`src/rtl/controller_sequencer_if.sv`:
```
// SAP-1 control bus: opcode from the IR and the ring state plus control word
// driven back to the datapath. The master side is the controller_sequencer.
interface controller_sequencer_if;
    logic [3:0] opcode;
    logic [5:0] T;
    logic       C_P;
    logic       E_P;
    logic       L_M_bar;
    logic       CE_bar;
    logic       L_I_bar;
    logic       E_I_bar;
    logic       L_A_bar;
    logic       E_A;
    logic       S_U;
    logic       E_U;
    logic       L_B_bar;
    logic       L_O_bar;
    logic       HLT_bar;

    modport master (
        input  opcode,
        output T, C_P, E_P, L_M_bar, CE_bar, L_I_bar, E_I_bar,
               L_A_bar, E_A, S_U, E_U, L_B_bar, L_O_bar, HLT_bar
    );

    modport slave (
        output opcode,
        input  T, C_P, E_P, L_M_bar, CE_bar, L_I_bar, E_I_bar,
               L_A_bar, E_A, S_U, E_U, L_B_bar, L_O_bar, HLT_bar
    );
endinterface

```
`src/rtl/controller_sequencer.sv`:
```
// SAP-1 control unit: six-state one-hot ring (T1..T6) plus opcode decoder.
// Optional SINGLE_STEP_EN macro adds a STEP input that gates ring advance.
module controller_sequencer #(
    parameter logic [3:0] OP_LDA = 4'h0,
    parameter logic [3:0] OP_ADD = 4'h1,
    parameter logic [3:0] OP_SUB = 4'h2,
    parameter logic [3:0] OP_OUT = 4'hE,
    parameter logic [3:0] OP_HLT = 4'hF
) (
    input  logic                     CLK,
    input  logic                     CLR,
`ifdef SINGLE_STEP_EN
    input  logic                     STEP,
`endif
    controller_sequencer_if.master   bus
);

    typedef enum logic [5:0] {
        T1 = 6'b000001,
        T2 = 6'b000010,
        T3 = 6'b000100,
        T4 = 6'b001000,
        T5 = 6'b010000,
        T6 = 6'b100000
    } ring_t;

    typedef struct packed {
        logic C_P;
        logic E_P;
        logic L_M_bar;
        logic CE_bar;
        logic L_I_bar;
        logic E_I_bar;
        logic L_A_bar;
        logic E_A;
        logic S_U;
        logic E_U;
        logic L_B_bar;
        logic L_O_bar;
    } ctrl_t;

    localparam ctrl_t CTRL_IDLE = '{
        C_P: 1'b0, E_P: 1'b0, L_M_bar: 1'b1, CE_bar: 1'b1, L_I_bar: 1'b1,
        E_I_bar: 1'b1, L_A_bar: 1'b1, E_A: 1'b0, S_U: 1'b0, E_U: 1'b0,
        L_B_bar: 1'b1, L_O_bar: 1'b1
    };

    ring_t t_q, t_d;
    logic  halted_q, halted_d;
    logic  advance;
    ctrl_t ctrl;

`ifdef SINGLE_STEP_EN
    assign advance = STEP;
`else
    assign advance = 1'b1;
`endif

    // HLT freezes the ring in T4 instead of rotating into T5.
    always_comb begin : next_state
        t_d      = t_q;
        halted_d = halted_q;
        if (!halted_q && advance) begin
            if (t_q == T4 && bus.opcode == OP_HLT) begin
                halted_d = 1'b1;
            end else begin
                t_d = ring_t'({t_q[4:0], t_q[5]});
            end
        end
    end

    // NOTE: sequential state uses non-blocking assignments so every flop
    // samples the pre-edge value of its neighbours.
    always_ff @(posedge CLK) begin
        if (CLR) begin
            t_q      <= T1;
            halted_q <= 1'b0;
        end else begin
            t_q      <= t_d;
            halted_q <= halted_d;
        end
    end

    // NOTE: ctrl starts from the inactive word so every path assigns every
    // field and no latch is inferred.
    always_comb begin : decode
        ctrl = CTRL_IDLE;
        if (!halted_q) begin
            case (t_q)
                T1: begin
                    ctrl.E_P     = 1'b1;
                    ctrl.L_M_bar = 1'b0;
                end
                T2: ctrl.C_P = 1'b1;
                T3: begin
                    ctrl.CE_bar  = 1'b0;
                    ctrl.L_I_bar = 1'b0;
                end
                T4: begin
                    case (bus.opcode)
                        OP_LDA, OP_ADD, OP_SUB: begin
                            ctrl.E_I_bar = 1'b0;
                            ctrl.L_M_bar = 1'b0;
                        end
                        OP_OUT: begin
                            ctrl.E_A     = 1'b1;
                            ctrl.L_O_bar = 1'b0;
                        end
                        default: ;
                    endcase
                end
                T5: begin
                    case (bus.opcode)
                        OP_LDA: begin
                            ctrl.CE_bar  = 1'b0;
                            ctrl.L_A_bar = 1'b0;
                        end
                        OP_ADD, OP_SUB: begin
                            ctrl.CE_bar  = 1'b0;
                            ctrl.L_B_bar = 1'b0;
                            ctrl.S_U     = (bus.opcode == OP_SUB);
                        end
                        default: ;
                    endcase
                end
                T6: begin
                    // S_U stays asserted from T5 so the subtracter output is settled.
                    if (bus.opcode == OP_ADD || bus.opcode == OP_SUB) begin
                        ctrl.E_U     = 1'b1;
                        ctrl.L_A_bar = 1'b0;
                        ctrl.S_U     = (bus.opcode == OP_SUB);
                    end
                end
                default: ;
            endcase
        end
    end

    assign bus.T       = t_q;
    assign bus.C_P     = ctrl.C_P;
    assign bus.E_P     = ctrl.E_P;
    assign bus.L_M_bar = ctrl.L_M_bar;
    assign bus.CE_bar  = ctrl.CE_bar;
    assign bus.L_I_bar = ctrl.L_I_bar;
    assign bus.E_I_bar = ctrl.E_I_bar;
    assign bus.L_A_bar = ctrl.L_A_bar;
    assign bus.E_A     = ctrl.E_A;
    assign bus.S_U     = ctrl.S_U;
    assign bus.E_U     = ctrl.E_U;
    assign bus.L_B_bar = ctrl.L_B_bar;
    assign bus.L_O_bar = ctrl.L_O_bar;
    assign bus.HLT_bar = ~halted_q;

endmodule

```
`src/flat_wrapper.sv`:
```
// flat-port wrapper written by rule: the top's interface ports become plain ports
module controller_sequencer_flat 
#(
    parameter logic [3:0] OP_LDA = 4'h0,
    parameter logic [3:0] OP_ADD = 4'h1,
    parameter logic [3:0] OP_SUB = 4'h2,
    parameter logic [3:0] OP_OUT = 4'hE,
    parameter logic [3:0] OP_HLT = 4'hF
)
  (CLK, CLR, bus_opcode, bus_T, bus_C_P, bus_E_P, bus_L_M_bar, bus_CE_bar, bus_L_I_bar, bus_E_I_bar, bus_L_A_bar, bus_E_A, bus_S_U, bus_E_U, bus_L_B_bar, bus_L_O_bar, bus_HLT_bar);
  controller_sequencer_if bus_i ();
  input  logic CLK;
  input  logic CLR;
  input wire logic [$bits(bus_i.opcode)-1:0] bus_opcode;
  output wire logic [$bits(bus_i.T)-1:0] bus_T;
  output wire logic [$bits(bus_i.C_P)-1:0] bus_C_P;
  output wire logic [$bits(bus_i.E_P)-1:0] bus_E_P;
  output wire logic [$bits(bus_i.L_M_bar)-1:0] bus_L_M_bar;
  output wire logic [$bits(bus_i.CE_bar)-1:0] bus_CE_bar;
  output wire logic [$bits(bus_i.L_I_bar)-1:0] bus_L_I_bar;
  output wire logic [$bits(bus_i.E_I_bar)-1:0] bus_E_I_bar;
  output wire logic [$bits(bus_i.L_A_bar)-1:0] bus_L_A_bar;
  output wire logic [$bits(bus_i.E_A)-1:0] bus_E_A;
  output wire logic [$bits(bus_i.S_U)-1:0] bus_S_U;
  output wire logic [$bits(bus_i.E_U)-1:0] bus_E_U;
  output wire logic [$bits(bus_i.L_B_bar)-1:0] bus_L_B_bar;
  output wire logic [$bits(bus_i.L_O_bar)-1:0] bus_L_O_bar;
  output wire logic [$bits(bus_i.HLT_bar)-1:0] bus_HLT_bar;
  assign bus_i.opcode = bus_opcode;
  assign bus_T = bus_i.T;
  assign bus_C_P = bus_i.C_P;
  assign bus_E_P = bus_i.E_P;
  assign bus_L_M_bar = bus_i.L_M_bar;
  assign bus_CE_bar = bus_i.CE_bar;
  assign bus_L_I_bar = bus_i.L_I_bar;
  assign bus_E_I_bar = bus_i.E_I_bar;
  assign bus_L_A_bar = bus_i.L_A_bar;
  assign bus_E_A = bus_i.E_A;
  assign bus_S_U = bus_i.S_U;
  assign bus_E_U = bus_i.E_U;
  assign bus_L_B_bar = bus_i.L_B_bar;
  assign bus_L_O_bar = bus_i.L_O_bar;
  assign bus_HLT_bar = bus_i.HLT_bar;
  controller_sequencer #(.OP_LDA(OP_LDA), .OP_ADD(OP_ADD), .OP_SUB(OP_SUB), .OP_OUT(OP_OUT), .OP_HLT(OP_HLT)) u_core (.CLK(CLK), .CLR(CLR), .bus(bus_i));
endmodule
```
`config.mk`:
```
export PLATFORM = asap7
export DESIGN_NAME = controller_sequencer_flat
export DESIGN_NICKNAME = d
export VERILOG_FILES = /design/src/rtl/controller_sequencer_if.sv /design/src/rtl/controller_sequencer.sv /design/src/flat_wrapper.sv
export SDC_FILE = /design/constraint.sdc
export NUM_CORES = 1
export LEC_CHECK = 0
export BUFFER_PORTS_ARGS = -buffer_cell BUFx4_ASAP7_75t_R
export CORE_UTILIZATION = 39
export CORNER = BC
export DETAILED_ROUTE_END_ITERATION = 6
export PLACE_DENSITY = 0.73
export SLEW_MARGIN = 25
export SYNTH_ARGS = -nofsm -noshare
export SYNTH_HDL_FRONTEND = slang
export SYNTH_SLANG_ARGS = --single-unit
```
`constraint.sdc`:
```
# times in ps, capacitances in fF
create_clock -name CLK -period 430 [get_ports CLK]
set_clock_uncertainty 10 [all_clocks]
set_input_delay 0 -clock CLK [delete_from_list [all_inputs] [get_ports CLK]]
set_output_delay 0 -clock CLK [all_outputs]
set_load 1 [all_outputs]
```
[Yosys cells after proc, flatten, opt, wreduce, memory -nomap -nowiden]
Cells that the tools add are included.
Cells by class
  equality and inequality tests: 10
  mux-type cells: 23
  bitwise logic cells: 2
  reductions and logical operators: 6
Operator list (number)
  $mux W1: 17
  $mux W12: 1
  $eq A4 B4 Y1 const B: 2
  $pmux W1 S2: 4
  $eq A6 B1 Y1 const B: 1
  $eq A6 B2 Y1 const B: 1
  $eq A6 B3 Y1 const B: 1
  $eq A6 B4 Y1 const B: 1
  $eq A6 B5 Y1 const B: 1
  $eq A6 B6 Y1 const B: 1
  $eq A4 B1 Y1 const B: 1
  $eq A4 B2 Y1 const B: 1
  $logic_not A4 Y1: 1
  $reduce_or A3 Y1: 1
  $mux W2: 1
  $not A1 Y1: 2
  $reduce_and A2 Y1: 1
  $reduce_or A2 Y1: 1
  $logic_and A1 B1 Y1: 1
  $logic_or A1 B1 Y1: 1
Storage, ports and cells
  register bits: 7
  bits of input ports: 6
  output and inout port bits: 19
  logic and storage cells: 43

[Longest topological paths before layout]
Gate-level depths: netlist of run 1.
  depth in word-level cells: 5
  gate-level depth with buffers: 5
  mapped depth without buffers: 4

[Worst setup path after synthesis of run 1]
Ideal clock, no wire load.
  path type: reg2reg
  start point: register u_core.t_q[1] (netlist: u_core.bus.T[1])
  end point: register u_core.t_q[0] (netlist: u_core.bus.T[0])
  library setup time: 10.1 ps
  arrival: 161.5 ps
  data required time: 409.9 ps
  setup slack: 248.4 ps
  stages on the path, launching flop included: 6
  buffers on the path: 1
  clock period less this slack: 181.6 ps
  path through: DFFHQNx1 BUFx6f NAND2x1 OR5x1 OR4x1 OA211x2
Between the ends
  cells in the longest elaborated chain, start to end: 4
RTL lines
  from (decl): line controller_sequencer.sv:48  | ring_t t_q, t_d;
  from (signal assigned): line controller_sequencer.sv:79  | t_q <= t_d;
  $eq A6 B4 Y1: line controller_sequencer.sv:64  | if (t_q == T4 && bus.opcode == OP_HLT) begin
  $logic_and A1 B1 Y1: line controller_sequencer.sv:64
  $not A1 Y1 (no source line)
  $reduce_and A2 Y1 (no source line)
No other way between the ends.
A chain may end at the register's enable or synchronous reset.

[Final worst setup path of run 1]
  start point: register u_core.t_q[0] (netlist: u_core.bus.T[0])
  end point: output bus_S_U
Between the ends
  cells in the longest elaborated chain, start to end: 3
  elaborated cells on any way between the ends: 4
  those cells by class: 2 x eq/ne; 2 x mux
RTL lines
  $eq A6 B6 Y1 / $eq A6 B5 Y1 (equally long branches): line controller_sequencer.sv:89  | case (t_q)
  $pmux W1 S2 *: line controller_sequencer.sv:89
  $mux W12 *: line controller_sequencer.sv:88  | if (!halted_q) begin
  to (decl): line flat_wrapper.sv:24  | output wire logic [$bits(bus_i.S_U)-1:0] bus_S_U;
Every way passes the cells marked *; elsewhere a longest branch is shown, timed or not.

==> flow_summary_export.csv, run 1 <==
group,metric,value,unit
die,io_pins,25,
critical_path,worstSetupPathType,"reg -> out",
final_layout,fill_cells,118,
die,die_w,6.74,um
global_routing,grt_max_degree,18,
timing,fin_crit,213,ps
critical_path,worst_setup_path_end_kind,"output port",
critical_path,crit_required,420,ps
flow_run,maxCapViolCount,0,
final_layout,area_growth,39.3,%
placement,post-dp-hpwl,150,um
timing,slew_headroom,68.8,%
timing,finalCritPeriodShare,49.6,%
routing,avgRoutedWirePerCell,1.34,um
routing,drc,0,
placement,pre_cts_ws,240,ps
synth,synth-xor-area-share,1.83,%
timing,tns,0,ps
die,die_h,6.74,um
die,initial_core_util,40.6,%
placement,gp_congestion,0.468,
worst_hold_path,hold_class,"in -> reg",
timing,rsz0062_at_grt,"false",
run_status,status,"complete, no violations",
power,powerDensity,5560,nW/um2
clocking,clk_transition_reported_paths,11,ps
timing,hold_viol,0,
clocking,cts_tree,"done",
synth,synth_fa_ha_area_share,0,%
timing,fin_ws,217,ps
routing,routed_wirelength,189,um
critical_path,cp_max_fo,7,
synth,synthCells,80,
synth,synth_compound_gate_area_share,15.5,%
routing,avgViaCountPerCell,5.65,
global_routing,gr-usage-all-layers,5.34,%
synth,synthesis.nets,86,
synth,synth.yosys.seq_area_share,23.3,%
clocking,clockBufferDepth,2,
synth,synth-simple-area-share,47.0,%
synth,yosysTopAreaCell,"DFFHQNx1",
placement,port_buffers,24,
global_routing,grt_pass1_wl,301,um
die,num_rows,17,
synth,synth_comb_area_leader,"simple AND/OR/NAND/NOR gates",
critical_path,arrival,203,ps
global_routing,grt_pass1_vias,713,
timing,worst_pin_slew,99.8,ps
timing,fmax,4690,MHz
power,irDropWorstVdd,1.32,mV
die,core,21.6,um2
routing,drtIter0Drc,33,
global_routing,grt_overflow_total,0,
final_layout,antennaDiodeCount,0,
final_layout,drive_gt1_share,40.2,%
synth,synth-seq-cells,7,
timing,finalSetupViolations,0,
synth,avgSynthCellArea,0.109,um2
die,die-area,45.4,um2
synth,yosys_warnings,1,
clocking,root_buffer,"BUFx2",
synth,synthTopCellsByArea,"DFFHQNx1, NAND2x1, NOR2x1, AND3x1, INVx1",
clocking,cts_inserted_buffers,3,
final_layout,fin_nets,114,
clocking,htree_levels,1,
routing,ant_nets,0,
clocking,ctsResizeCount,0,
routing,via_count,796,
power,power_leakage,0.00867,uW
critical_path,startpoint_type,"register",
routing,dr.pass1.iters,3,
synth,synth_top_area_share,23.3,%
clocking,insertion_delay,28,ps
clocking,clock_sinks,7,
timing,slew_violations,0,
synth,ys_types,23,
synth,netlist_area,8.75,um2
## metrics by stage
step / utilization (%) / hold WS [ps] / instance area (um2) / total power, uW / std cells
3_5_place_dp: 54.2 / 8.32 / 11.7 / 46.4 / 134
6_report: 56.5 / 1.82 / 12.2 / 67.8 / 141
4_1_cts: 56.5 / 1.26 / 12.2 / 68.0 / 141
3_3_place_gp: 54.2 / 8.78 / 11.7 / 46.4 / 134
2_1_floorplan: - / -13.7 / 8.75 / 40.2 / 80
5_1_grt: 56.5 / 1.22 / 12.2 / 69.7 / 141
## registers in the layout (all words and copies together) (netlist names)
register         count
u_core.bus.T         6
u_core.halted_q      1
## per-layer routing
| metal | vias to the layer above | routed length (um) | global-route usage, % |
|---|---|---|---|
| M1 | 327 | - | - |
| M2 | 401 | 76 | 11.9 |
| M3 | 53 | 83 | 9.38 |
| M4 | 15 | 17 | 2.62 |
| M5 | 0 | 11 | 2.39 |
| M6 | 0 | 0 | 0 |
| M7 | - | 0 | 0 |
## cells in the mapped netlist
| library cell | n |
|---|---|
| AOI21x1 | 1 |
| OR5x1 | 1 |
| NAND3x1 | 1 |
| AO32x1 | 1 |
| DFFHQNx1 | 7 |
| AND2x2 | 5 |
| INVx1 | 11 |
| NOR2x1 | 7 |
| OR4x1 | 2 |
| XNOR2x2 | 1 |
| NAND2x1 | 12 |
| AND5x1 | 3 |
| AND4x1 | 3 |
| BUFx6f | 3 |
| AO21x1 | 2 |
| INVx4 | 1 |
| OA211x2 | 2 |
| AND3x1 | 6 |
| BUFx2 | 1 |
| OR3x1 | 4 |
| OAI21x1 | 2 |
| OA21x2 | 3 |
| AOI211x1 | 1 |
## cell type report
class	count	area [um2]	share of cell area, %
Tap cell	34	0.991	8.13
Multi-Input combinational cell	57	5.63	46.2
Sequential cell	7	2.04	16.7
Clock buffer	4	0.292	2.39
Timing Repair Buffer	27	2.67	21.9
Inverter	12	0.569	4.67
## cells by family after synthesis
| group | count (synthesis) |
|---|---|
| AOI/OAI and AO/OA | 12 |
| DFF | 7 |
| xor gates and xnor gates | 1 |
| and+or+nand+nor | 44 |
| buffers and inverters | 16 |
## cells in the final DEF (no fill, tap or decap), drive strengths merged, types with 2 or more instances in the layout
cell and instances:
BUF 31, NOR2 7, NAND2 12, AND4 3, OR3 4, AND5 3
AND3 6, INV 12, AND2 5, OR4 2, OAI21 2, OA21 3
DFFHQN 7, AO21 2, OA211 2
## what timing repair did
item,CTS,global route
hold endpoints to repair,6,0
hold buffers,3,0
setup buffers,0,0
## worst paths after layout
kind	slack, ps	from	endpoint	cells after the start
hold reg to reg	42	u_core.bus.T[0]$_SDFFE_PP1P_	u_core.bus.T[1]$_SDFFE_PP0P_	1
hold / removal	2	bus_opcode[1]	u_core.bus.T[4]$_SDFFE_PP0P_	3
setup reg to reg	245	u_core.bus.T[0]$_SDFFE_PP1P_	u_core.bus.T[0]$_SDFFE_PP1P_	4
setup / recovery	217	u_core.bus.T[0]$_SDFFE_PP1P_	bus_S_U	5
## critical path: stages (launching register included)
cell and delay [ps]:
DFFHQNx1 59, AND4x1 35, AND3x1 26, AO21x1 14, AND4x1 22, BUFx4 18
## power by group
| part | total, uW | switching (uW) | internal (uW) |
|---|---|---|---|
| clock network | 21.5 | 9.27 | 12.2 |
| logic | 18.2 | 8.02 | 10.1 |
| registers | 28.1 | 2.29 | 25.8 |
Power figures use the tool's default switching activity.
==> run 2: changes to the inputs <==
Settings changed: PLACE_DENSITY 0.73 to 0.75.
Clock period 430 ps to 180 ps, I/O delays scaled along.
==> flow_summary_export.csv, run 2 (synthesized netlist as in run 1, its figures left out) <==
group,metric,value,unit
run_status,status,"finished with violations",
run_status,violations,"setup timing",
global_routing,grt_util_m3,13.3,%
placement,gp_congestion,0.458,
routing,drtIter0Drc,10,
critical_path,cpMostUsedCell,"AND4x1",
die,die-area,45.4,um2
placement,port_buffers,24,
final_layout,drive_gt1_share,52.0,%
final_layout,layout_commonest_cell,"BUFx4",
clocking,htree_levels,1,
final_layout,multi_input_area,5.63,um2
power,power_leakage,0.0110,uW
clocking,cts_tree,"done",
critical_path,crit_path_max_incr_delay,48,ps
critical_path,startpoint_type,"register",
power,powerDensity,12700,nW/um2
worst_hold_path,hold_class,"in -> reg",
final_layout,stdcell_area,13.8,um2
critical_path,crit_required,170,ps
routing,dr.pass1.iters,2,
die,core,21.6,um2
placement,dpl.cell_count,140,
die,die_w,6.74,um
final_layout,area.sequential,2.11,um2
routing,avgRoutedWirePerCell,1.43,um
global_routing,grt_overflow_total,0,
final_layout,antennaDiodeCount,0,
die,io_pins,25,
final_layout,final_cells,157,
timing,hold_ws,1.40,ps
timing,worst_pin_slew,47.1,ps
timing,finalSetupViolations,5,
final_layout,area_growth,57.5,%
critical_path,cp_max_fo,5,
critical_path,cp_cell_sequence,"AND4x1 -> AND3x1 -> AO21x1 -> AND4x1 -> BUFx4f",
timing,finalCritPeriodShare,104,%
die,initial_core_util,40.6,%
critical_path,slowest_stage,"DFFHQNx2",
final_layout,fin_nets,130,
critical_path,rr_worst_depth,5,
routing,avgViaCountPerCell,5.80,
global_routing,grt_max_degree,12,
routing,drc,0,
flow_run,maxCapViolCount,0,
timing,slew_violations,0,
routing,ant_nets,0,
die,die_h,6.74,um
critical_path,cp.buffers_inverters,1,
clocking,cts_inserted_buffers,3,
power,irDropWorstVdd,3.31,mV
routing,via_count,911,
die,num_rows,17,
placement,post-dp-hpwl,170,um
critical_path,crit_cells,5,
routing,wl_m2,79,um
critical_path,arrival,177,ps
timing,fmax,5340,MHz
critical_path,worst_setup_path_end_kind,"output port",
routing,routed_wirelength,225,um
clocking,clockBufferDepth,2,
routing,m4_length,16,um
clocking,clk_transition_reported_paths,11,ps
timing,hold_viol,0,
final_layout,fill_cells,131,
critical_path,crit_start,"u_core.bus.T[2]$_SDFFE_PP0P_",
timing,tns,-18.6,ps
final_layout,largest_register_ffs,6,
global_routing,grt_pass1_wl,346,um
critical_path,r2r-end,"u_core.bus.T[0]$_SDFFE_PP1P_",
final_layout,final_cell_mix,"BUFx4, BUFx3, NAND2x1, INVx1, NOR2x1",
global_routing,m2_usage,11.7,%
timing,fin_crit,187,ps
clocking,clock_sinks,7,
critical_path,crit_end,"bus_S_U",
timing,rsz0062_at_grt,"true",
global_routing,grt_pass1_vias,851,
clocking,root_buffer,"BUFx2",
critical_path,critical-path-top-delay-family,"simple AND/OR/NAND/NOR gates",
final_layout,final_util,63.9,%
global_routing,grt_util_m4,1.55,%
global_routing,gr-max-usage-layer,"M3",
critical_path,worstSetupPathType,"reg -> out",
placement,placed_area,12.2,um2
timing,slew_headroom,85.3,%
critical_path,timing.rr.start,"u_core.bus.T[1]$_SDFFE_PP0P_",
global_routing,gr-usage-all-layers,6.20,%
timing,fin_ws,-7.44,ps
clocking,insertion_delay,28,ps
critical_path,r2r_slack,-0.6,ps
routing,route.m3.wl,113,um
==> run 2: cell count changes in the layout (fill, tap and decap cells not counted) <==
cell	change
BUFx4f	+3
BUFx6f	+1
DFFHQNx2	+5
BUFx3	+16
DFFHQNx1	-5
BUFx4	-3
BUFx2	-1
==> run 2: what timing repair did <==
action / in CTS / in global routing
setup endpoints to repair: 6 / 6
resized for setup: 7 / 1
pin swaps: 3 / 3
cloned: 0 / 0
hold buffers: 2 / 0
setup buffers: 7 / 5
hold endpoints to repair: 6 / 0
==> run 2: worst min path at each step <==
stage	start	endpoint	slack (ps)	depth (start not counted)
floorplan	CLR	u_core.halted_q$_SDFF_PP0_	-14	1
detailed placement	CLR	u_core.halted_q$_SDFF_PP0_	9	2
global route	CLR	u_core.halted_q$_SDFF_PP0_	2	4
CTS	CLR	u_core.bus.T[1]$_SDFFE_PP0P_	2	4
global placement	CLR	u_core.halted_q$_SDFF_PP0_	9	2
finish	CLR	u_core.bus.T[1]$_SDFFE_PP0P_	1	4
==> run 2: routing by layer <==
layer  part of all wire [%]  up-vias
M3                       50       49
M2                       35      485
M5                      6.7        0
M7                        0        -
M6                        0        0
M4                      7.1       18
M1                        -      359
==> run 2: worst register-to-register path: stages (launching register included) <==
cell      delay [ps]
DFFHQNx2          43
BUFx6f            15
NAND2x1            6
OR5x1             43
OR4x1             32
OA211x2           28
==> run 2: layout make-up <==
type	count	area share, %
timing repair buffer	43	30.4
multi-input combinational	57	40.8
inverter	12	4.13
tap	34	7.20
sequential	7	15.3
clock buffer	4	2.12
==> run 2: per-stage QoR <==
| step | power (uW) | worst slack, ps |
|---|---|---|
| after floorplan | 96.0 | 0.00738 |
| after global placement | 115 | 9.76 |
| after detailed placement | 115 | 7.54 |
| after CTS | 170 | -7.12 |
| after global routing | 180 | -12.5 |
| final | 175 | -7.44 |
==> run 2: power breakdown <==
| group | internal, uW | leakage, uW | switching, uW |
|---|---|---|---|
| sequential | 62.4 | 0.00135 | 2.86 |
| combinational | 33.1 | 0.00946 | 25.1 |
| clock | 29.3 | 0.000174 | 22.6 |
| total | 125 | 0.0110 | 50.5 |
==> run 3: changes to the inputs <==
Settings changed: CORE_UTILIZATION 39 to 44, PLACE_DENSITY 0.75 to 0.82.
==> flow_summary_export.csv, run 3 (synthesized netlist as in run 1, its figures left out) <==
group,metric,value,unit
timing,fin_crit,184,ps
timing,finalCritPeriodShare,102,%
routing,avgRoutedWirePerCell,1.35,um
final_layout,fill_cells,105,
clocking,root_buffer,"BUFx2",
placement,port_buffers,24,
clocking,cts_inserted_buffers,3,
global_routing,grt_pass1_wl,361,um
clocking,insertion_delay,27,ps
global_routing,grt_util_m4,1.90,%
critical_path,crit_end,"bus_S_U",
placement,placed_area,12.3,um2
critical_path,crit_path_max_incr_delay,47,ps
critical_path,r2r_slack,1,ps
die,die-area,41.7,um2
timing,rsz0062_at_grt,"true",
placement,gp_congestion,0.464,
global_routing,grt_overflow_total,0,
global_routing,m2_usage,13.1,%
timing,tns,-8.37,ps
power,irDropWorstVdd,2.75,mV
final_layout,stdcell_area,14.4,um2
critical_path,cp_max_fo,4,
placement,post-dp-hpwl,160,um
critical_path,crit_start,"u_core.bus.T[3]$_SDFFE_PP0P_",
clocking,clk_transition_reported_paths,11,ps
final_layout,multi_input_area,5.69,um2
critical_path,timing.rr.start,"u_core.bus.T[5]$_SDFFE_PP0P_",
flow_run,maxCapViolCount,0,
routing,via_count,913,
critical_path,startpoint_type,"register",
run_status,status,"finished with violations",
critical_path,worstSetupPathType,"reg -> out",
routing,avgViaCountPerCell,5.74,
clocking,clockBufferDepth,2,
final_layout,area_growth,64.2,%
routing,drtIter0Drc,7,
global_routing,gr-usage-all-layers,6.74,%
timing,worst_pin_slew,40.5,ps
timing,hold_viol,0,
critical_path,slowest_stage,"DFFHQNx2",
timing,finalSetupViolations,3,
critical_path,cpMostUsedCell,"AND4x1",
die,die_h,6.46,um
timing,slew_headroom,87.4,%
final_layout,antennaDiodeCount,0,
clocking,clock_sinks,7,
power,powerDensity,12300,nW/um2
global_routing,grt_util_m3,14.3,%
critical_path,rr_worst_depth,7,
timing,slew_violations,0,
global_routing,grt_max_degree,13,
final_layout,fin_nets,134,
final_layout,final_cell_mix,"BUFx4, BUFx3, NAND2x1, INVx1, BUFx2",
critical_path,worst_setup_path_end_kind,"output port",
die,io_pins,25,
die,initial_core_util,45.7,%
timing,fmax,5450,MHz
final_layout,drive_gt1_share,55.9,%
critical_path,crit_required,170,ps
power,pwr-share-clk,29.0,%
final_layout,final_util,75.1,%
power,finalPower,177,uW
final_layout,area.sequential,2.10,um2
critical_path,cp_cell_sequence,"AND4x1 -> AND3x1 -> AO21x1 -> AND4x1 -> BUFx4f",
clocking,cts_tree,"done",
routing,drc,0,
power,sw_frac_of_total,28.4,%
final_layout,layout_commonest_cell,"BUFx4",
clocking,htree_levels,1,
run_status,violations,"setup timing",
die,core,19.1,um2
routing,routed_wirelength,214,um
worst_hold_path,hold_class,"in -> reg",
power,power_leakage,0.0121,uW
die,die_w,6.46,um
power,internal_power,126,uW
routing,ant_nets,0,
power,power.net_switching,50.3,uW
critical_path,r2r-end,"u_core.bus.T[0]$_SDFFE_PP1P_",
timing,fin_ws,-3.53,ps
routing,dr.pass1.iters,2,
critical_path,arrival,174,ps
placement,pre_cts_ws,7.82,ps
global_routing,gr-max-usage-layer,"M3",
power,pwr-share-comb,34.4,%
final_layout,largest_register_ffs,6,
power,seq_power_share,36.7,%
global_routing,grt_pass1_vias,909,
die,num_rows,16,
run 3: cell count changes in the layout (fill, tap and decap cells not counted):
| cell | delta |
|---|---|
| BUFx2 | +1 |
| NOR2x2 | +1 |
| NOR2x1 | -1 |
| BUFx6f | +4 |
| INVx2 | +3 |
| DFFHQNx1 | +1 |
| INVx1 | -3 |
| DFFHQNx2 | -1 |
| BUFx4 | -1 |
run 3: final cells by class:
class / count / share of cell area (%)
Inverter: 12 / 4.26
Timing Repair Buffer: 47 / 33.0
Multi-Input combinational cell: 57 / 39.6
Sequential cell: 7 / 14.6
Tap cell: 32 / 6.50
Clock buffer: 4 / 2.03
run 3: power by group through the flow:
stage	Combinational, uW	Clock (uW)	Sequential, uW
final	60.7	51.2	64.8
after global routing	63.0	54.6	64.9
after CTS	60.3	51.7	64.7
after detailed placement	48.3	0	67.3
after global placement	47.8	0	67.3
after floorplan	30.5	0	65.5
run 3: worst min-delay path by stage:
stage	end	slack (ps)	cells past startpoint	startpoint
2_1_floorplan	u_core.halted_q$_SDFF_PP0_	-14	1	CLR
3_5_place_dp	u_core.halted_q$_SDFF_PP0_	9	2	CLR
6_report	u_core.bus.T[4]$_SDFFE_PP0P_	3	3	bus_opcode[1]
4_1_cts	u_core.bus.T[4]$_SDFFE_PP0P_	1	3	bus_opcode[1]
5_1_grt	u_core.bus.T[4]$_SDFFE_PP0P_	2	3	bus_opcode[1]
3_3_place_gp	u_core.halted_q$_SDFF_PP0_	8	2	CLR
run 3: timing repair:
action / in CTS / in global routing
setup endpoints to repair: 6 / 7
hold buffers: 3 / 0
resized for setup: 16 / 1
cloned: 0 / 0
pin swaps: 6 / 3
endpoints found under the hold margin: 5 / 0
setup buffers: 11 / 1
run 3: layer usage:
metal  vias to the layer above  routed length [um]
M1                         367                   -
M2                         463                  77
M3                          64                 105
M4                          19                  18
M5                           0                  12
M6                           0                   0
M7                           -                   0
run 3: per-stage QoR:
stage,std cells,hold slack [ps]
3_3_place_gp,140,8.34
2_1_floorplan,80,-13.7
3_5_place_dp,140,8.55
5_1_grt,159,2.08
6_report,159,2.64
4_1_cts,158,1.43
run 3: worst max-delay path, delay by kind of cell (launching register included):
family / cells / cell delay (ps)
simple gates: 3 / 72
flops: 1 / 47
compound gates: 1 / 13
buf+inv: 1 / 13
